`src/rtl/shift_ctrl.sv`:
```
// Shifter sequencing controller: decodes a shift request into the amount/data select,
// memory read, load/shift command and register write strobe over a short FSM.
module shift_ctrl #(
    parameter int unsigned MEM_WAIT = 2
) (
    input  logic       clk,
    input  logic       reset,
    input  logic       start,
    input  logic [2:0] funct,
    input  logic       flush,
    output logic [1:0] Shift_Amt,
    output logic       Shift_Src,
    output logic [2:0] Shift_Ctrl,
    output logic       Mem_Read,
    output logic       Reg_Write_Shift,
    output logic       busy,
    output logic       done,
    output logic       error
);

    localparam int unsigned CNT_W   = 4;
    localparam int unsigned FUNCT_W = 3;
    localparam int unsigned AMT_W   = 2;
    localparam int unsigned CTRL_W  = 3;

    localparam logic [FUNCT_W-1:0] F_SLL  = 3'b000;
    localparam logic [FUNCT_W-1:0] F_SRL  = 3'b001;
    localparam logic [FUNCT_W-1:0] F_SRA  = 3'b010;
    localparam logic [FUNCT_W-1:0] F_SLLV = 3'b011;
    localparam logic [FUNCT_W-1:0] F_SRLV = 3'b100;
    localparam logic [FUNCT_W-1:0] F_SRAV = 3'b101;
    localparam logic [FUNCT_W-1:0] F_SLLM = 3'b110;
    localparam logic [FUNCT_W-1:0] F_RSVD = 3'b111;

    localparam logic [AMT_W-1:0] AMT_REGB = 2'b00;
    localparam logic [AMT_W-1:0] AMT_IMM  = 2'b01;
    localparam logic [AMT_W-1:0] AMT_MEM  = 2'b10;

    localparam logic [CTRL_W-1:0] C_HOLD = 3'b000;
    localparam logic [CTRL_W-1:0] C_LOAD = 3'b001;
    localparam logic [CTRL_W-1:0] C_SLL  = 3'b010;
    localparam logic [CTRL_W-1:0] C_SRL  = 3'b011;
    localparam logic [CTRL_W-1:0] C_SRA  = 3'b100;

    typedef enum logic [2:0] {
        IDLE  = 3'd0,
        MEMRD = 3'd1,
        LOAD  = 3'd2,
        SHIFT = 3'd3,
        WRITE = 3'd4,
        ERR   = 3'd5
    } state_t;

    state_t             state_q, state_d;
    logic [FUNCT_W-1:0] funct_q, funct_d;
    logic [CNT_W-1:0]   cnt_q, cnt_d;

    logic [AMT_W-1:0]  shift_amt_q, shift_amt_d;
    logic              shift_src_q, shift_src_d;
    logic [CTRL_W-1:0] shift_ctrl_q, shift_ctrl_d;
    logic              mem_read_q, mem_read_d;
    logic              reg_write_q, reg_write_d;
    logic              busy_q, busy_d;
    logic              done_q, done_d;
    logic              error_q, error_d;

    always_ff @(posedge clk or negedge reset) begin
        if (!reset) begin
            state_q      <= IDLE;
            funct_q      <= F_SLL;
            cnt_q        <= '0;
            shift_amt_q  <= AMT_REGB;
            shift_src_q  <= 1'b1;
            shift_ctrl_q <= C_HOLD;
            mem_read_q   <= 1'b0;
            reg_write_q  <= 1'b0;
            busy_q       <= 1'b0;
            done_q       <= 1'b0;
            error_q      <= 1'b0;
        end else begin
            state_q      <= state_d;
            funct_q      <= funct_d;
            cnt_q        <= cnt_d;
            shift_amt_q  <= shift_amt_d;
            shift_src_q  <= shift_src_d;
            shift_ctrl_q <= shift_ctrl_d;
            mem_read_q   <= mem_read_d;
            reg_write_q  <= reg_write_d;
            busy_q       <= busy_d;
            done_q       <= done_d;
            error_q      <= error_d;
        end
    end

    // Next state; flush beats every other transition, and a flushed start in IDLE is dropped.
    always_comb begin
        state_d = state_q;
        funct_d = funct_q;
        cnt_d   = cnt_q;
        if (flush && (state_q != IDLE)) begin
            state_d = IDLE;
            cnt_d   = '0;
        end else begin
            unique case (state_q)
                IDLE: begin
                    if (start && !flush) begin
                        funct_d = funct;
                        if (funct == F_RSVD) begin
                            state_d = ERR;
                        end else if (funct == F_SLLM) begin
                            state_d = MEMRD;
                            cnt_d   = CNT_W'(MEM_WAIT - 1);
                        end else begin
                            state_d = LOAD;
                        end
                    end
                end
                MEMRD: begin
                    if (cnt_q == '0) begin
                        state_d = LOAD;
                    end else begin
                        cnt_d = cnt_q - CNT_W'(1);
                    end
                end
                LOAD:    state_d = SHIFT;
                SHIFT:   state_d = WRITE;
                WRITE:   state_d = IDLE;
                ERR:     state_d = IDLE;
                default: state_d = IDLE;
            endcase
        end
    end

    // Outputs are registered from the next state/funct, so they track the state register exactly.
    always_comb begin
        shift_amt_d  = AMT_REGB;
        shift_src_d  = 1'b1;
        shift_ctrl_d = C_HOLD;
        mem_read_d   = 1'b0;
        reg_write_d  = 1'b0;
        busy_d       = (state_d != IDLE);
        done_d       = 1'b0;
        error_d      = 1'b0;

        if ((state_d != IDLE) && (state_d != ERR)) begin
            unique case (funct_d)
                F_SLL, F_SRL, F_SRA: shift_amt_d = AMT_IMM;
                F_SLLM:              shift_amt_d = AMT_MEM;
                default:             shift_amt_d = AMT_REGB;
            endcase
            shift_src_d = !((funct_d == F_SLLV) || (funct_d == F_SRLV) || (funct_d == F_SRAV));
        end

        unique case (state_d)
            MEMRD: mem_read_d   = 1'b1;
            LOAD:  shift_ctrl_d = C_LOAD;
            SHIFT: begin
                unique case (funct_d)
                    F_SLL, F_SLLV, F_SLLM: shift_ctrl_d = C_SLL;
                    F_SRL, F_SRLV:         shift_ctrl_d = C_SRL;
                    default:               shift_ctrl_d = C_SRA;
                endcase
            end
            WRITE: begin
                reg_write_d = 1'b1;
                done_d      = 1'b1;
            end
            ERR:     error_d = 1'b1;
            default: ;
        endcase
    end

    assign Shift_Amt       = shift_amt_q;
    assign Shift_Src       = shift_src_q;
    assign Shift_Ctrl      = shift_ctrl_q;
    assign Mem_Read        = mem_read_q;
    assign Reg_Write_Shift = reg_write_q;
    assign busy            = busy_q;
    assign done            = done_q;
    assign error           = error_q;

endmodule
```
`config.mk`:
```
export PLATFORM = ihp-sg13g2
export DESIGN_NAME = shift_ctrl
export DESIGN_NICKNAME = d
export VERILOG_FILES = /design/src/rtl/shift_ctrl.sv
export SDC_FILE = /design/constraint.sdc
export NUM_CORES = 1
export LEC_CHECK = 0
export ABC_CLOCK_PERIOD_IN_PS = 1100
export BUFFER_PORTS_ARGS = -buffer_cell sg13g2_buf_2
export CAP_MARGIN = 30
export CORE_ASPECT_RATIO = 0.9
export CORE_MARGIN = 24
export CORE_UTILIZATION = 45
export CTS_CLUSTER_DIAMETER = 100
export CTS_CLUSTER_SIZE = 5
export DETAILED_ROUTE_END_ITERATION = 7
export PLACE_DENSITY = 0.8
export SYNTH_ARGS = -nofsm -noshare
export SYNTH_HDL_FRONTEND = slang
export SYNTH_SLANG_ARGS = --single-unit
```
`constraint.sdc`:
```
create_clock -name clk -period 1.1 [get_ports clk]
set_input_delay 0.22 -clock clk [delete_from_list [all_inputs] [get_ports clk]]
set_output_delay 0.22 -clock clk [all_outputs]
set_load 0.02 [all_outputs]
```
`ihp-sg13g2_excerpts/config.mk`:
```
# Excerpt of ihp-sg13g2/config.mk
# The design's config.mk overrides what is set with ?=.
export DONT_USE_CELLS += \
sg13g2_lgcp_1 \
sg13g2_sighold \
sg13g2_slgcp_1 \
sg13g2_dfrbp_2
export CORE_MARGIN ?= 17.5
export PLACE_DENSITY ?= 0.65
export MIN_ROUTING_LAYER    ?= Metal2
export MAX_ROUTING_LAYER    ?= Metal5
```
`ihp-sg13g2_excerpts/tech.lef`:
```
# Excerpt of ihp-sg13g2/lef/sg13g2_tech.lef
LAYER Metal1
  TYPE ROUTING ;
  DIRECTION HORIZONTAL ;
  PITCH 0.42 ;
  WIDTH 0.16 ;
END Metal1
LAYER Metal2
  TYPE ROUTING ;
  DIRECTION VERTICAL ;
  PITCH 0.48 ;
  WIDTH 0.20 ;
END Metal2
LAYER Metal3
  TYPE ROUTING ;
  DIRECTION HORIZONTAL ;
  PITCH 0.42 ;
  WIDTH 0.20 ;
END Metal3
LAYER Metal4
  TYPE ROUTING ;
  DIRECTION VERTICAL ;
  PITCH 0.48 ;
  WIDTH 0.20 ;
END Metal4
LAYER Metal5
  TYPE ROUTING ;
  DIRECTION HORIZONTAL ;
  PITCH 0.42 ;
  WIDTH 0.20 ;
END Metal5
# Excerpt of ihp-sg13g2/lef/sg13g2_stdcell.lef
SITE CoreSite
  CLASS CORE ;
  SIZE 0.48 BY 3.78 ;
END CoreSite
```
`ihp-sg13g2_excerpts/setRC.tcl`:
```
# Excerpt of ihp-sg13g2/setRC.tcl
# kohm/um and pF/um, for estimates until the routed wires are extracted.
set_layer_rc -layer Metal2 -resistance 2.53519E-03 -capacitance 1.69121E-04
set_layer_rc -layer Metal3 -resistance 1.54329E-03 -capacitance 1.82832E-04
set_layer_rc -layer Metal4 -resistance 6.31424E-04 -capacitance 1.66454E-04
set_layer_rc -layer Metal5 -resistance 6.84051E-04 -capacitance 8.57431E-05
set_wire_rc -signal -resistance 2.07259E-03 -capacitance 1.73072E-04
set_wire_rc -clock -resistance 2.48603E-03 -capacitance 1.44812E-04
```
`ihp-sg13g2_excerpts/cells.lib`:
```
/* An excerpt, not the whole library; the values are those that the flow read. It holds, for a
   selection of cell families, the type with the most instances after synthesis of the first run.
   Some cells of the worst setup path after layout of the first run are included. Some of that
   path's arcs have their delay table, with only the index points near the path's slews and loads.
   Of an arc's conditions, only those that set its delay on the path are kept. Everything else is
   left out. */
/* ihp-sg13g2/lib/sg13g2_stdcell_typ_1p20V_25C.lib */
library (sg13g2_stdcell_typ_1p20V_25C) {
  delay_model : table_lookup;
  capacitive_load_unit (1,pf);
  leakage_power_unit : "1pW";
  time_unit : "1ns";
  voltage_unit : "1V";
  nom_temperature : 25;
  nom_voltage : 1.2;
  operating_conditions (sg13g2_stdcell_typ_1p20V_25C) {
    process : 1;
    temperature : 25;
    voltage : 1.2;
  }
  lu_table_template (TIMING_DELAY_7x7ds1) {
    variable_1 : input_net_transition;
    variable_2 : total_output_net_capacitance;
  }
  cell (sg13g2_a21oi_1) {
    area : 9.072;
    cell_leakage_power : 114.477;
    pin (Y) {
      direction : "output";
      function : "!((A1*A2)+B1)";
      max_capacitance : 0.3;
    }
    pin (A1) {
      direction : "input";
      capacitance : 0.00301392;
    }
    pin (A2) {
      direction : "input";
      capacitance : 0.00304949;
    }
    pin (B1) {
      direction : "input";
      capacitance : 0.00287829;
    }
  }
  cell (sg13g2_a221oi_1) {
    area : 14.5152;
    pin (Y) {
      direction : "output";
      function : "!((A1*A2)+(B1*B2)+C1)";
      max_capacitance : 0.3;
      timing () {
        related_pin : "A1";
        timing_sense : negative_unate;
        timing_type : combinational;
        when : "(A2 * B1 * !B2 * !C1)";
        cell_rise (TIMING_DELAY_7x7ds1) {
          index_1 ("0.0186, 0.0966, 0.174");
          index_2 ("0.001, 0.0234");
          values ( \
            "0.10679, 0.30735", \
            "0.135137, 0.3378", \
            "0.154811, 0.360753" \
          );
        }
      }
    }
    pin (A1) {
      direction : "input";
      capacitance : 0.00296655;
    }
    pin (A2) {
      direction : "input";
      capacitance : 0.00300247;
    }
    pin (B1) {
      direction : "input";
      capacitance : 0.00292453;
    }
    pin (B2) {
      direction : "input";
      capacitance : 0.00302059;
    }
    pin (C1) {
      direction : "input";
      capacitance : 0.0028559;
    }
  }
  cell (sg13g2_and2_1) {
    area : 9.072;
    pin (X) {
      direction : "output";
      function : "(A*B)";
      max_capacitance : 0.3;
      timing () {
        related_pin : "B";
        timing_sense : positive_unate;
        timing_type : combinational;
        cell_rise (TIMING_DELAY_7x7ds1) {
          index_1 ("0.0186, 0.0966");
          index_2 ("0.001, 0.0234");
          values ( \
            "0.0708644, 0.139707", \
            "0.101782, 0.171414" \
          );
        }
      }
    }
    pin (A) {
      direction : "input";
      capacitance : 0.00254256;
    }
    pin (B) {
      direction : "input";
      capacitance : 0.00253612;
    }
  }
  cell (sg13g2_dfrbpq_1) {
    area : 48.9888;
    cell_leakage_power : 510.516;
    pin (Q) {
      direction : "output";
      function : "IQ";
      max_capacitance : 0.3;
    }
    pin (CLK) {
      direction : "input";
      capacitance : 0.00276968;
    }
    pin (D) {
      direction : "input";
      capacitance : 0.00141962;
    }
    pin (RESET_B) {
      direction : "input";
      capacitance : 0.00508666;
    }
    ff (IQ,IQN) {
      clear : "RESET_B'";
      clocked_on : "CLK";
      next_state : "D";
    }
  }
  cell (sg13g2_dfrbpq_2) {
    area : 50.8032;
    pin (Q) {
      direction : "output";
      function : "IQ";
      max_capacitance : 0.6;
      timing () {
        related_pin : "CLK";
        timing_sense : non_unate;
        timing_type : rising_edge;
        cell_fall (TIMING_DELAY_7x7ds1) {
          index_1 ("0.0186, 0.0966, 0.174");
          index_2 ("0.001, 0.0468");
          values ( \
            "0.166796, 0.229169", \
            "0.204373, 0.266674", \
            "0.229688, 0.291984" \
          );
        }
      }
    }
    pin (CLK) {
      direction : "input";
      capacitance : 0.00277906;
    }
    pin (D) {
      direction : "input";
      capacitance : 0.00142328;
    }
    pin (RESET_B) {
      direction : "input";
      capacitance : 0.00513072;
    }
    ff (IQ,IQN) {
      clear : "RESET_B'";
      clocked_on : "CLK";
      next_state : "D";
    }
  }
  cell (sg13g2_inv_1) {
    area : 5.4432;
    cell_leakage_power : 63.0032;
    pin (Y) {
      direction : "output";
      function : "!(A)";
      max_capacitance : 0.3;
    }
    pin (A) {
      direction : "input";
      capacitance : 0.00286745;
    }
  }
  cell (sg13g2_nand2_1) {
    area : 7.2576;
    cell_leakage_power : 81.2456;
    pin (Y) {
      direction : "output";
      function : "!(A*B)";
      max_capacitance : 0.3;
    }
    pin (A) {
      direction : "input";
      capacitance : 0.00288593;
    }
    pin (B) {
      direction : "input";
      capacitance : 0.00297812;
    }
  }
  cell (sg13g2_nand2b_1) {
    area : 9.072;
    pin (Y) {
      direction : "output";
      function : "!(!A_N*B)";
      max_capacitance : 0.3;
      timing () {
        related_pin : "A_N";
        timing_sense : positive_unate;
        timing_type : combinational;
        cell_rise (TIMING_DELAY_7x7ds1) {
          index_1 ("0.174, 0.3294");
          index_2 ("0.001, 0.0234, 0.039");
          values ( \
            "0.106475, 0.173123, 0.216762", \
            "0.136113, 0.205001, 0.248552" \
          );
        }
      }
      timing () {
        related_pin : "B";
        timing_sense : negative_unate;
        timing_type : combinational;
        cell_fall (TIMING_DELAY_7x7ds1) {
          index_1 ("0.0966, 0.174, 0.3294");
          index_2 ("0.001, 0.0234");
          values ( \
            "0.0611691, 0.167966", \
            "0.0754259, 0.198831", \
            "0.0940075, 0.24977" \
          );
        }
      }
    }
    pin (A_N) {
      direction : "input";
      capacitance : 0.00224218;
    }
    pin (B) {
      direction : "input";
      capacitance : 0.00302537;
    }
  }
  cell (sg13g2_nor3_1) {
    area : 9.072;
    pin (Y) {
      direction : "output";
      function : "!(A+B+C)";
      max_capacitance : 0.3;
      timing () {
        related_pin : "A";
        timing_sense : negative_unate;
        timing_type : combinational;
        cell_rise (TIMING_DELAY_7x7ds1) {
          index_1 ("0.0186, 0.0966, 0.174");
          index_2 ("0.001, 0.0234");
          values ( \
            "0.0767666, 0.275602", \
            "0.10234, 0.302984", \
            "0.117871, 0.324683" \
          );
        }
      }
    }
    pin (A) {
      direction : "input";
      capacitance : 0.00301098;
    }
    pin (B) {
      direction : "input";
      capacitance : 0.00302226;
    }
    pin (C) {
      direction : "input";
      capacitance : 0.00289876;
    }
  }
  cell (sg13g2_o21ai_1) {
    area : 9.072;
    cell_leakage_power : 126.64;
    pin (Y) {
      direction : "output";
      function : "!((A1+A2)*B1)";
      max_capacitance : 0.3;
    }
    pin (A1) {
      direction : "input";
      capacitance : 0.00337155;
    }
    pin (A2) {
      direction : "input";
      capacitance : 0.0033406;
    }
    pin (B1) {
      direction : "input";
      capacitance : 0.00320963;
    }
  }
}
```
Use of the excerpt's cells after synthesis of the first run:

Instances and area
* dfrbpq_1: number 20, area 979.8 sq um
* nand2_1: number 11, area 79.8 sq um
* inv_1: number 10, area 54.4 sq um
* a21oi_1: number 9, area 81.6 sq um
* o21ai_1: number 9, area 81.6 sq um
* nand2b_1: number 8, area 72.6 sq um
* nor3_1: number 4, area 36.3 sq um
* and2_1: number 3, area 27.2 sq um
* a221oi_1: number 2, area 29.0 sq um
* types not in the excerpt (16): number 39, area 499.0 sq um
* total: number 115, area 1941.4 sq um

Cell delays on the worst setup path of the routed design of the first run:

Extracted parasitics: loads include the wires, and delays are computed at the effective capacitance, not at the whole load.

* kind: reg2reg
* clock arrival at the launching flip-flop: 0.1875 ns

Arc by arc
* dfrbpq_2: timing arc CLK -> Q, edges rise -> fall, input wire delay 0.0000 ns, slew at the input 0.0511 ns, load 0.0184 pF, arc delay 0.2062 ns, output arrival 0.3936 ns
* nor3_1: timing arc A -> Y, edges fall -> rise, input wire delay 0.0001 ns, slew at the input 0.0409 ns, load 0.0070 pF, arc delay 0.1372 ns, output arrival 0.5309 ns
* nand2b_1: timing arc B -> Y, edges rise -> fall, input wire delay 0.0000 ns, slew at the input 0.1304 ns, load 0.0093 pF, arc delay 0.1095 ns, output arrival 0.6405 ns
* a221oi_1: timing arc A1 -> Y, edges fall -> rise, input wire delay 0.0001 ns, slew at the input 0.0756 ns, load 0.0164 pF, arc delay 0.2664 ns, output arrival 0.9070 ns
* nand2b_1: timing arc A_N -> Y, edges rise -> rise, input wire delay 0.0002 ns, slew at the input 0.2616 ns, load 0.0053 pF, arc delay 0.1363 ns, output arrival 1.0435 ns
* and2_1: timing arc B -> X, edges rise -> rise, input wire delay 0.0001 ns, slew at the input 0.0416 ns, load 0.0028 pF, arc delay 0.0854 ns, output arrival 1.1290 ns

* arrival: 1.1290 ns
* required time: 1.1776 ns
* setup slack: 0.0486 ns

==> qor.json, run 1 <==
{
  "critical_path_arrival": {"value": 1130, "unit": "ps"},
  "globalplace.congestion": {"value": 0.4980},
  "cts_tree": {"value": "done"},
  "dp_hpwl": {"value": 2807, "unit": "microns"},
  "post_synth_instance_area": {"value": 1941, "unit": "sq um"},
  "ir_drop": {"value": 7734, "unit": "uV"},
  "setup_violations": {"value": 0},
  "final_net_count": {"value": 159},
  "static-leakage-power": {"value": 0.1169, "unit": "uW"},
  "netSwitchingFraction": {"value": 25.01, "unit": "%"},
  "drv_fanout": {"value": 0},
  "worst_slew_margin_rel": {"value": 89.57, "unit": "%"},
  "worst_path_largest_cell_delay": {"value": 270, "unit": "ps"},
  "initial_core_util": {"value": 49.54, "unit": "%"},
  "worst_pin_slew": {"value": 261.6, "unit": "ps"},
  "finalWorstPathRequiredPeriod": {"value": 1051, "unit": "ps"},
  "dr_total_vias": {"value": 972},
  "fp.dieH": {"value": 110.3, "unit": "microns"},
  "drt_drc_violations_left": {"value": 0},
  "power_frac_seq": {"value": 62.0, "unit": "%"},
  "startpoint_types": {"value": "register"},
  "worst-path-buf-inv": {"value": 0},
  "finalWirelength": {"value": 3543, "unit": "microns"},
  "dominantRegCellSynth": {"value": "sg13g2_dfrbpq_1"},
  "gr-usage-all-layers": {"value": 4.065, "unit": "%"},
  "final.period_utilization": {"value": 95.58, "unit": "%"},
  "io-pin-count": {"value": 18},
  "power.net_switching": {"value": 502.7, "unit": "uW"},
  "drt-initial-drc-count": {"value": 80},
  "antenna_violations_before_repair": {"value": 0},
  "maximum_number_of_pins_on_one_net_before_global_route_repair": {"value": 9},
  "power_internal": {"value": 1507, "unit": "uW"},
  "std_cell_rows": {"value": 15},
  "max_clock_freq": {"value": 0.9511, "unit": "GHz"},
  "layout_cell_share_with_drive_strength_beyond_1": {"value": 21.33, "unit": "%"},
  "synthDominantCellAreaShare": {"value": 50.47, "unit": "%"},
  "maxSlewViolCount": {"value": 0},
  "yosys_warnings": {"value": 1},
  "post-synth-top-count-cell": {"value": "sg13g2_dfrbpq_1"},
  "critical-path-slowest-cell": {"value": "sg13g2_a221oi_1"},
  "via_per_inst": {"value": 6.480},
  "post_synth_most_frequent_cells": {"value": "sg13g2_dfrbpq_1 (20), sg13g2_nand2_1 (11), sg13g2_inv_1 (10), sg13g2_a21oi_1 (9), sg13g2_o21ai_1 (9)"},
  "status": {"value": "complete, no violations"},
  "post_synth.cell_area_avg": {"value": 16.88, "unit": "sq um"},
  "postSynthCellCount": {"value": 115},
  "synthDominantAreaCellType": {"value": "sg13g2_dfrbpq_1"},
  "maximum_fanout_along_the_worst_path": {"value": 4},
  "worst_skew_pair.late_latency": {"value": 190, "unit": "ps"},
  "global_route_wire_length_before_repair": {"value": 5738, "unit": "microns"},
  "crit_chain": {"value": "nor3_1 > nand2b_1 > a221oi_1 > nand2b_1 > and2_1"},
  "cts-hold-fix-buffers": {"value": 0},
  "endpoint_kind": {"value": "register"},
  "pwr_density_cell": {"value": 908.0, "unit": "nW/um^2"},
  "design.core.area": {"value": 3919, "unit": "sq um"},
  "clock-root-buffer": {"value": "sg13g2_buf_2"},
  "port_buffers": {"value": 17},
  "first_global_vias": {"value": 939},
  "synth_sequential_area_ratio": {"value": 50.47, "unit": "%"},
  "critPathKind": {"value": "reg -> reg"},
  "syn_to_final_growth": {"value": 14.02, "unit": "%"},
  "finClkSkew": {"value": 5.726, "unit": "ps"},
  "antenna_cells_inserted": {"value": 0},
  "drv_cap": {"value": 0},
  "cts_num_sinks": {"value": 20},
  "critical_path.most_common_cell": {"value": "sg13g2_nand2b_1"},
  "tapCellCount": {"value": 0},
  "number_of_iterations_in_the_first_detailed_routing_pass": {"value": 4},
  "grt_setup_unrepaired": {"value": "true"},
  "p_clk_share": {"value": 11.6, "unit": "%"},
  "cts_made_buffers": {"value": 5},
  "chipWidth": {"value": 117.2, "unit": "microns"},
  "fin_tns_setup": {"value": 0, "unit": "ps"},
  "synth.net_count": {"value": 122},
  "cts-root-to-sink-buffers": {"value": 2},
  "critical_path.top_delay_family": {"value": "simple AND/OR/NAND/NOR gates"},
  "yosys_register_bits": {"value": 20},
  "dieArea": {"value": 12930, "unit": "sq um"},
  "drt-wirelength-per-cell": {"value": 23.62, "unit": "microns"},
  "synthDistinctLibCells": {"value": 25},
  "globalRoute.totalOverflow": {"value": 0},
  "power_frac_comb": {"value": 26.4, "unit": "%"},
  "cts_htree_levels": {"value": 2},
  "postLayoutCoreUtil": {"value": 56.48, "unit": "%"},
  "timing.hold.worst.class": {"value": "in -> async"},
  "synth.area.top_cells": {"value": "sg13g2_dfrbpq_1 (50%), sg13g2_mux2_1 (4.7%), sg13g2_a21oi_1 (4.2%), sg13g2_o21ai_1 (4.2%), sg13g2_nand2_1 (4.1%)"},
  "ant_nets": {"value": 0},
  "clock_pin_slew_of_the_registers_on_the_worst_case_setup_and_hold_paths": {"value": 60, "unit": "ps"},
  "critical_path_required": {"value": 1180, "unit": "ps"},
  "final-hold-violation-count": {"value": 0}
}
## worst paths after layout
path                                end        from  depth (start not counted)  slack (ps)
setup / recovery               cnt_q[3]    cnt_q[0]                          5          50
hold / removal               funct_q[0]       reset                          1         260
setup reg to reg               cnt_q[3]    cnt_q[0]                          5          50
hold reg to reg            Shift_Amt[0]  state_q[2]                          1         320
max in group asynchronous      Mem_Read       reset                          2         570
min in group clk             funct_q[0]    funct[0]                          3         290
## registers in the layout, summed over array words and instances, names as in the netlist, 2 cells and up
signal / flops
state_q: 3
Shift_Ctrl: 3
Shift_Amt: 2
funct_q: 3
cnt_q: 4
## layer usage
metal	vias up	global-route usage (%)	wire length [microns]
Metal3	42	6.315	1588
Metal4	0	0	217
Metal5	-	0	0
Metal2	448	10.42	1738
Metal1	482	-	-
## power by group through the flow
stage                     Clock, uW  Combinational (uW)  Sequential [uW]
after floorplan                   0                 363             1260
after global placement            0                 490             1240
after detailed placement          0                 512             1250
after CTS                       237                 515             1240
after global routing            276                 595             1260
final                           233                 530             1250
## metrics by stage
stage | power [uW] | hold slack (ps) | worst slack (ps) | cells | area [sq um]
after floorplan | 1619 | 272.9 | 108.5 | 115 | 1941
after global placement | 1735 | 292.0 | 63.99 | 143 | 2119
after detailed placement | 1763 | 296.4 | 13.80 | 143 | 2119
after CTS | 1987 | 259.8 | 32.37 | 148 | 2165
after global routing | 2130 | 243.2 | -10.51 | 150 | 2214
final | 2010 | 256.7 | 48.58 | 150 | 2214
## cells in the final DEF, fill, tap and decap left out, drive strengths merged
cell type   n
and3        1
nand3       2
nor4        4
a21oi       9
nand2b      8
o21ai       9
nor2        8
nor3        5
buf        40
dfrbpq     20
and2        3
or3         1
a221oi      2
nand4       2
nand2      12
nand3b      5
nor2b       2
inv        10
mux2        5
xnor2       2
## repair_timing
item / 4_1_cts / 5_1_grt
gates resized for setup: 0 / 7
setup endpoints to repair: 0 / 10
setup buffers: 0 / 2
## cell families after synthesis
group / count (synthesis) / share of synthesized area (%)
AOI/OAI and AO/OA: 20 / 9.907
xor gates and xnor gates: 2 / 1.495
buffers and inverters: 15 / 7.570
DFF: 20 / 50.47
muxes: 5 / 4.673
and+or+nand+nor: 53 / 25.89
## cell type report
class                           count  area [sq um]
Fill cell                         217          1706
Sequential cell                    20         987.0
Multi-Input combinational cell     80         841.9
Timing Repair Buffer               35         284.9
Inverter                           10         54.43
Clock buffer                        5         45.36
Note: power is estimated with default switching activity, not from simulation.
==> run 2, diff against run 1 <==
--- a/config.mk
+++ b/config.mk
@@ -8,13 +8,12 @@
 export ABC_CLOCK_PERIOD_IN_PS = 1100
 export BUFFER_PORTS_ARGS = -buffer_cell sg13g2_buf_2
 export CAP_MARGIN = 30
-export CORE_ASPECT_RATIO = 0.9
 export CORE_MARGIN = 24
-export CORE_UTILIZATION = 45
+export CORE_UTILIZATION = 50
 export CTS_CLUSTER_DIAMETER = 100
 export CTS_CLUSTER_SIZE = 5
 export DETAILED_ROUTE_END_ITERATION = 7
-export PLACE_DENSITY = 0.8
+export PLACE_DENSITY = 0.87
 export SYNTH_ARGS = -nofsm -noshare
 export SYNTH_HDL_FRONTEND = slang
 export SYNTH_SLANG_ARGS = --single-unit
==> qor.json, run 2 (synthesized netlist as in run 1, its figures left out) <==
{
  "detailroute.wirelength.metal4": {"value": 123, "unit": "microns", "change": "-43%"},
  "port_buffers": {"value": 17, "change": "unchanged"},
  "cts_num_sinks": {"value": 20, "change": "unchanged"},
  "status": {"value": "complete, no violations"},
  "layout_commonest_cell": {"value": "sg13g2_buf_2"},
  "metal3RoutedLength": {"value": 1552, "unit": "microns", "change": "-2.3%"},
  "worst_skew_pair.late_latency": {"value": 190, "unit": "ps", "change": "about the same"},
  "setup_violations": {"value": 0, "change": "unchanged"},
  "cts-hold-fix-buffers": {"value": 0, "change": "unchanged"},
  "layout_cell_share_with_drive_strength_beyond_1": {"value": 23.13, "unit": "%", "change": "+1.8 points"},
  "clock-root-buffer": {"value": "sg13g2_buf_2"},
  "dp_hpwl": {"value": 2704, "unit": "microns", "change": "-3.7%"},
  "maximum_number_of_pins_on_one_net_before_global_route_repair": {"value": 9, "change": "unchanged"},
  "cts-root-to-sink-buffers": {"value": 2, "change": "unchanged"},
  "preCtsSetupSlack": {"value": -3.558, "unit": "ps", "change": "-17.36 ps"},
  "fin_tns_setup": {"value": 0, "unit": "ps", "change": "unchanged"},
  "gr-usage-all-layers": {"value": 4.165, "unit": "%", "change": "+0.10 points"},
  "critPathKind": {"value": "reg -> reg"},
  "worst_slack": {"value": 61.84, "unit": "ps", "change": "+13.26 ps"},
  "initial_core_util": {"value": 55.30, "unit": "%", "change": "+5.8 points"},
  "dieArea": {"value": 12170, "unit": "sq um", "change": "-5.9%"},
  "worst_path_largest_cell_delay": {"value": 230, "unit": "ps", "change": "-40 ps"},
  "wl_metal2": {"value": 1762, "unit": "microns", "change": "+1.4%"},
  "max_clock_freq": {"value": 0.9632, "unit": "GHz", "change": "+1.3%"},
  "io-pin-count": {"value": 18, "change": "unchanged"},
  "fp.dieH": {"value": 110.3, "unit": "microns", "change": "unchanged"},
  "crit_chain": {"value": "buf_1 > nor4_1 > a221oi_1 > buf_2 > a221oi_1"},
  "number_of_iterations_in_the_first_detailed_routing_pass": {"value": 4, "change": "unchanged"},
  "p_total": {"value": 2012, "unit": "uW", "change": "+0.10%"},
  "finalWirelength": {"value": 3438, "unit": "microns", "change": "-3.0%"},
  "drv_fanout": {"value": 0, "change": "unchanged"},
  "worst-path-buf-inv": {"value": 2, "change": "+2"},
  "worst_pin_slew": {"value": 235.9, "unit": "ps", "change": "-25.72 ps"},
  "cts_htree_levels": {"value": 2, "change": "unchanged"},
  "final.period_utilization": {"value": 94.38, "unit": "%", "change": "-1.2 points"},
  "ant_nets": {"value": 0, "change": "unchanged"},
  "finClkSkew": {"value": 4.262, "unit": "ps", "change": "-1.464 ps"},
  "finalWorstPathRequiredPeriod": {"value": 1038, "unit": "ps", "change": "-13.26 ps"},
  "final_net_count": {"value": 156, "change": "-1.9%"},
  "maxSlewViolCount": {"value": 0, "change": "unchanged"},
  "chipWidth": {"value": 110.3, "unit": "microns", "change": "-5.9%"},
  "tapCellCount": {"value": 0, "change": "unchanged"},
  "via_per_inst": {"value": 6.136, "change": "-5.3%"},
  "critical_path.top_delay_family": {"value": "compound AO/OA/AOI/OAI gates"},
  "static-leakage-power": {"value": 0.09137, "unit": "uW", "change": "-22%"},
  "global_route_wire_length_before_repair": {"value": 5652, "unit": "microns", "change": "-1.5%"},
  "final-hold-violation-count": {"value": 0, "change": "unchanged"},
  "antenna_violations_before_repair": {"value": 0, "change": "unchanged"},
  "ir_drop": {"value": 2920, "unit": "uV", "change": "-62%"},
  "critical_path_required": {"value": 1150, "unit": "ps", "change": "-30 ps"},
  "syn_to_final_growth": {"value": 13.36, "unit": "%"},
  "dr_total_vias": {"value": 902, "change": "-7.2%"},
  "startpoint_types": {"value": "register"},
  "maximum_fanout_along_the_worst_path": {"value": 7, "change": "+3"},
  "drv_cap": {"value": 0, "change": "unchanged"},
  "final_area": {"value": 2201, "unit": "sq um", "change": "-0.57%"},
  "drt_drc_violations_left": {"value": 0, "change": "unchanged"},
  "largest_register": {"value": "cnt_q"},
  "critical-path-slowest-cell": {"value": "sg13g2_dfrbpq_2"},
  "largest_reg_flops": {"value": 4, "change": "unchanged"},
  "timing.hold.worst.class": {"value": "in -> reg"},
  "globalplace.congestion": {"value": 0.5157, "change": "+3.6%"},
  "rrSetupSlack": {"value": 60, "unit": "ps", "change": "about the same"},
  "critical_path.most_common_cell": {"value": "sg13g2_a221oi_1"},
  "clock_pin_slew_of_the_registers_on_the_worst_case_setup_and_hold_paths": {"value": 50, "unit": "ps", "change": "about the same"},
  "globalRoute.totalOverflow": {"value": 0, "change": "unchanged"},
  "antenna_cells_inserted": {"value": 0, "change": "unchanged"},
  "critical_path_arrival": {"value": 1080, "unit": "ps", "change": "-50 ps"},
  "worst_slew_margin_rel": {"value": 90.59, "unit": "%", "change": "+1.0 points"},
  "filler_cell_count": {"value": 189, "change": "-13%"},
  "cts_made_buffers": {"value": 5, "change": "unchanged"},
  "route.top_layer_used": {"value": "Metal4"},
  "cts_tree": {"value": "done"},
  "std_cell_rows": {"value": 15, "change": "unchanged"},
  "endpoint_kind": {"value": "register"},
  "design.core.area": {"value": 3511, "unit": "sq um", "change": "-10%"},
  "first_global_vias": {"value": 896, "change": "-4.6%"},
  "placed_cell_area": {"value": 2107, "unit": "sq um", "change": "-0.60%"},
  "highest_count_cells_in_the_layout_ignoring_fill_and_taps": {"value": "sg13g2_buf_2 (24), sg13g2_dfrbpq_1 (17), sg13g2_buf_1 (13), sg13g2_nand2_1 (11), sg13g2_inv_1 (10)"},
  "drt-initial-drc-count": {"value": 74, "change": "-7.5%"},
  "drt-wirelength-per-cell": {"value": 23.39, "unit": "microns", "change": "-0.98%"},
  "pwr_density_cell": {"value": 914.2, "unit": "nW/um^2", "change": "+0.68%"},
  "hold-worst-slack": {"value": 274.9, "unit": "ps", "change": "+18.17 ps"}
}
## run 2: what timing repair did
item                       CTS  global route
pin swaps                    0             2
setup buffers                0             1
setup endpoints to repair    1             9
resized for setup            1             6
## run 2: final cells by class
type	count	area [sq um]	area share [%]
Sequential cell	20	985.2	44.76
Multi-Input combinational cell	80	849.1	38.58
Timing Repair Buffer	32	266.7	12.12
Inverter	10	54.43	2.473
Clock buffer	5	45.36	2.061
## run 2: final timing paths
kind                            start         end  cells past startpoint
max                        state_q[1]    cnt_q[0]                      5
min                             flush    cnt_q[0]                      4
max reg2reg                state_q[1]    cnt_q[0]                      5
min reg2reg                  cnt_q[3]    cnt_q[3]                      1
max in group asynchronous       reset        done                      2
min in group asynchronous       reset  state_q[0]                      1
## run 2: worst reg2reg max path, delay by kind of cell, from the launching register on
family / cells / stage delay (ps)
compound gates: 2 / 250
flops: 1 / 230
buf+inv: 2 / 220
simple gates: 1 / 200
## run 2: metrics by stage
step | utilization, % | cells
floorplan | - | 115
CTS | 61.34 | 146
finish | 62.69 | 147
global route | 62.69 | 147
global placement | 60.00 | 141
detailed placement | 60.00 | 141
## run 2: power breakdown
part | internal (uW) | switching, uW
logic | 250 | 280
clock network | 90.2 | 137
registers | 1170 | 87.1
## run 2: per-layer routing
layer   GRT usage (%)  vias up
Metal4         0.4237        0
Metal5              0        -
Metal3          6.714       27
Metal2          9.938      403
Metal1              -      472
==> run 3, diff against run 2 <==
--- a/config.mk
+++ b/config.mk
@@ -13,7 +13,7 @@
 export CTS_CLUSTER_DIAMETER = 100
 export CTS_CLUSTER_SIZE = 5
 export DETAILED_ROUTE_END_ITERATION = 7
-export PLACE_DENSITY = 0.87
+export PLACE_DENSITY_LB_ADDON = 0.05
 export SYNTH_ARGS = -nofsm -noshare
 export SYNTH_HDL_FRONTEND = slang
 export SYNTH_SLANG_ARGS = --single-unit
==> qor.json, run 3 (synthesized netlist as in run 1, its figures left out) <==
{
  "status": {"value": "complete, no violations"},
  "antenna_cells_inserted": {"value": 0, "change": "unchanged"},
  "fp.dieH": {"value": 110.3, "unit": "microns", "change": "unchanged"},
  "ir_drop": {"value": 6920, "unit": "uV", "change": "+140%"},
  "drt_drc_violations_left": {"value": 0, "change": "unchanged"},
  "dieArea": {"value": 12170, "unit": "sq um", "change": "unchanged"},
  "netSwitchingFraction": {"value": 25.23, "unit": "%", "change": "+0.17 points"},
  "endpoint_kind": {"value": "register"},
  "dp_hpwl": {"value": 2727, "unit": "microns", "change": "+0.86%"},
  "finClkSkew": {"value": 15.20, "unit": "ps", "change": "+10.94 ps"},
  "number_of_iterations_in_the_first_detailed_routing_pass": {"value": 4, "change": "unchanged"},
  "preCtsSetupSlack": {"value": 0.3492, "unit": "ps", "change": "+3.907 ps"},
  "worst_path_largest_cell_delay": {"value": 200, "unit": "ps", "change": "-30 ps"},
  "drv_cap": {"value": 0, "change": "unchanged"},
  "timing.hold.worst.class": {"value": "in -> reg"},
  "gr-usage-all-layers": {"value": 4.358, "unit": "%", "change": "+0.19 points"},
  "worst-path-stages": {"value": 7, "change": "+2"},
  "std_cell_rows": {"value": 15, "change": "unchanged"},
  "grt_setup_unrepaired": {"value": "true"},
  "power_frac_seq": {"value": 61.1, "unit": "%", "change": "-1.3 points"},
  "io-pin-count": {"value": 18, "change": "unchanged"},
  "fin_cells": {"value": 151, "change": "+2.7%"},
  "critPathKind": {"value": "reg -> reg"},
  "setup_violations": {"value": 0, "change": "unchanged"},
  "largest_reg_flops": {"value": 4, "change": "unchanged"},
  "maxSlewViolCount": {"value": 0, "change": "unchanged"},
  "drt-initial-drc-count": {"value": 86, "change": "+16%"},
  "critical_path_required": {"value": 1190, "unit": "ps", "change": "+40 ps"},
  "largest_register": {"value": "cnt_q"},
  "startpoint_types": {"value": "register"},
  "timing.hold.worst_path_depth": {"value": 3, "change": "-1"},
  "power.net_switching": {"value": 510.1, "unit": "uW", "change": "+1.2%"},
  "power_internal": {"value": 1512, "unit": "uW", "change": "+0.27%"},
  "r2r.worst_path.cells": {"value": 7, "change": "+2"},
  "filler_cell_count": {"value": 183, "change": "-3.2%"},
  "maximum_number_of_pins_on_one_net_before_global_route_repair": {"value": 9, "change": "unchanged"},
  "cts_made_buffers": {"value": 5, "change": "unchanged"},
  "maximum_fanout_along_the_worst_path": {"value": 8, "change": "+1"},
  "critical_path_arrival": {"value": 1130, "unit": "ps", "change": "+50 ps"},
  "crit-reg2reg-launch": {"value": "state_q[1]"},
  "pwr_density_cell": {"value": 904.6, "unit": "nW/um^2", "change": "-1.1%"},
  "globalRoute.totalOverflow": {"value": 0, "change": "unchanged"},
  "critical_path.most_common_cell": {"value": "sg13g2_buf_2"},
  "ant_nets": {"value": 0, "change": "unchanged"},
  "p_clk_share": {"value": 11.9, "unit": "%", "change": "+0.6 points"},
  "via_per_inst": {"value": 5.887, "change": "-4.1%"},
  "crit_chain": {"value": "buf_2 > nor2_1 > a21oi_2 > a221oi_1 > buf_2 > nand2b_1 > and2_1"},
  "dr_total_vias": {"value": 889, "change": "-1.4%"},
  "finalWirelength": {"value": 3423, "unit": "microns", "change": "-0.44%"},
  "placed_cells_incl_taps": {"value": 143, "change": "+1.4%"},
  "layout_commonest_cell": {"value": "sg13g2_buf_2"},
  "clock_pin_slew_of_the_registers_on_the_worst_case_setup_and_hold_paths": {"value": 70, "unit": "ps", "change": "+20 ps"},
  "design.core.area": {"value": 3511, "unit": "sq um", "change": "unchanged"},
  "metal3RoutedLength": {"value": 1588, "unit": "microns", "change": "+2.3%"},
  "final_net_count": {"value": 160, "change": "+2.6%"},
  "final.period_utilization": {"value": 95.15, "unit": "%", "change": "+0.77 points"},
  "global_route_wire_length_before_repair": {"value": 5608, "unit": "microns", "change": "-0.78%"},
  "initial_core_util": {"value": 55.30, "unit": "%", "change": "unchanged"},
  "drv_fanout": {"value": 0, "change": "unchanged"},
  "cts_htree_levels": {"value": 2, "change": "unchanged"},
  "worst_pin_slew": {"value": 244.3, "unit": "ps", "change": "+8.344 ps"},
  "power_frac_comb": {"value": 26.9, "unit": "%", "change": "+0.6 points"},
  "syn_to_final_growth": {"value": 15.14, "unit": "%"},
  "crit_path_start": {"value": "state_q[1]"},
  "drt-wirelength-per-cell": {"value": 22.67, "unit": "microns", "change": "-3.1%"},
  "wl_metal2": {"value": 1762, "unit": "microns", "change": "unchanged"},
  "tapCellCount": {"value": 0, "change": "unchanged"},
  "cts-root-to-sink-buffers": {"value": 2, "change": "unchanged"},
  "chipWidth": {"value": 110.3, "unit": "microns", "change": "unchanged"},
  "worst-path-buf-inv": {"value": 2, "change": "unchanged"},
  "cts_num_sinks": {"value": 20, "change": "unchanged"},
  "static-leakage-power": {"value": 0.09160, "unit": "uW", "change": "+0.26%"},
  "worst_slack": {"value": 53.32, "unit": "ps", "change": "-8.523 ps"},
  "final-hold-violation-count": {"value": 0, "change": "unchanged"},
  "timing.hold.worst.start": {"value": "funct[0]"},
  "max_clock_freq": {"value": 0.9554, "unit": "GHz", "change": "-0.81%"},
  "critical_path.top_delay_family": {"value": "simple AND/OR/NAND/NOR gates"},
  "finalWorstPathRequiredPeriod": {"value": 1047, "unit": "ps", "change": "+8.523 ps"},
  "cts_tree": {"value": "done"},
  "antenna_violations_before_repair": {"value": 0, "change": "unchanged"},
  "worst_slew_margin_rel": {"value": 90.26, "unit": "%", "change": "-0.33 points"},
  "postLayoutCoreUtil": {"value": 63.67, "unit": "%", "change": "+0.98 points"},
  "first_global_vias": {"value": 902, "change": "+0.67%"},
  "clock-root-buffer": {"value": "sg13g2_buf_2"},
  "highest_count_cells_in_the_layout_ignoring_fill_and_taps": {"value": "sg13g2_buf_2 (27), sg13g2_dfrbpq_1 (18), sg13g2_buf_1 (13), sg13g2_nand2_1 (11), sg13g2_inv_1 (10)"},
  "port_buffers": {"value": 17, "change": "unchanged"},
  "globalplace.congestion": {"value": 0.4935, "change": "-4.3%"},
  "detailroute.wirelength.metal4": {"value": 72, "unit": "microns", "change": "-41%"},
  "worst_skew_pair.late_latency": {"value": 200, "unit": "ps", "change": "about the same"},
  "layout_cell_share_with_drive_strength_beyond_1": {"value": 23.84, "unit": "%", "change": "+0.71 points"},
  "critical-path-slowest-cell": {"value": "sg13g2_dfrbpq_1"}
}
run 3: timing repair:
| item | 4_1_cts | 5_1_grt |
|---|---|---|
| pin swaps | 0 | 2 |
| hold endpoints to repair | 0 | 0 |
| cloned | 0 | 0 |
| setup endpoints to repair | 1 | 8 |
| resized for setup | 1 | 4 |
| hold buffers | 0 | 0 |
| setup buffers | 0 | 3 |
run 3: metrics by stage:
stage | total power (uW) | area [sq um] | hold slack (ps) | TNS (ps)
after floorplan | 1619 | 1941 | 272.9 | 0
after global placement | 1759 | 2143 | 293.0 | 0
after detailed placement | 1769 | 2143 | 294.3 | 0
after CTS | 2014 | 2199 | 239.3 | 0
after global routing | 2135 | 2235 | 245.1 | -95.74
final | 2022 | 2235 | 250.9 | 0
run 3: path summary, 6_finish.rpt:
kind,to,slack (ps)
worst max-delay path,cnt_q[3],50
worst min-delay path,funct_q[0],250
worst min register to register,cnt_q[3],300
min in group asynchronous,cnt_q[3],270
worst max register to register,cnt_q[3],50
max in group asynchronous,error,640
run 3: area by class of cell:
class	instances	area (sq um)	share of cell area, %
timing repair buffer	36	317.5	14.20
inverter	10	54.43	2.435
multi-input combinational	80	834.6	37.34
clock buffer	5	45.36	2.029
sequential	20	983.4	43.99
run 3: worst min-delay path, cell delays in order:
cell and delay [ps]:
sg13g2_buf_2 70, sg13g2_inv_1 70, sg13g2_o21ai_1 70
run 3: routing by layer:
metal	share of wire, %	global-route usage, %
Metal2	51	10.55
Metal5	0	0
Metal3	46	6.979
Metal4	2.1	0.3467
run 3: power groups by stage:
stage               clock network [uW]  registers (uW)  logic, uW
finish                             242            1240        544
global route                       278            1240        613
CTS                                251            1230        532
detailed placement                   0            1240        525
global placement                     0            1250        513
floorplan                            0            1260        363
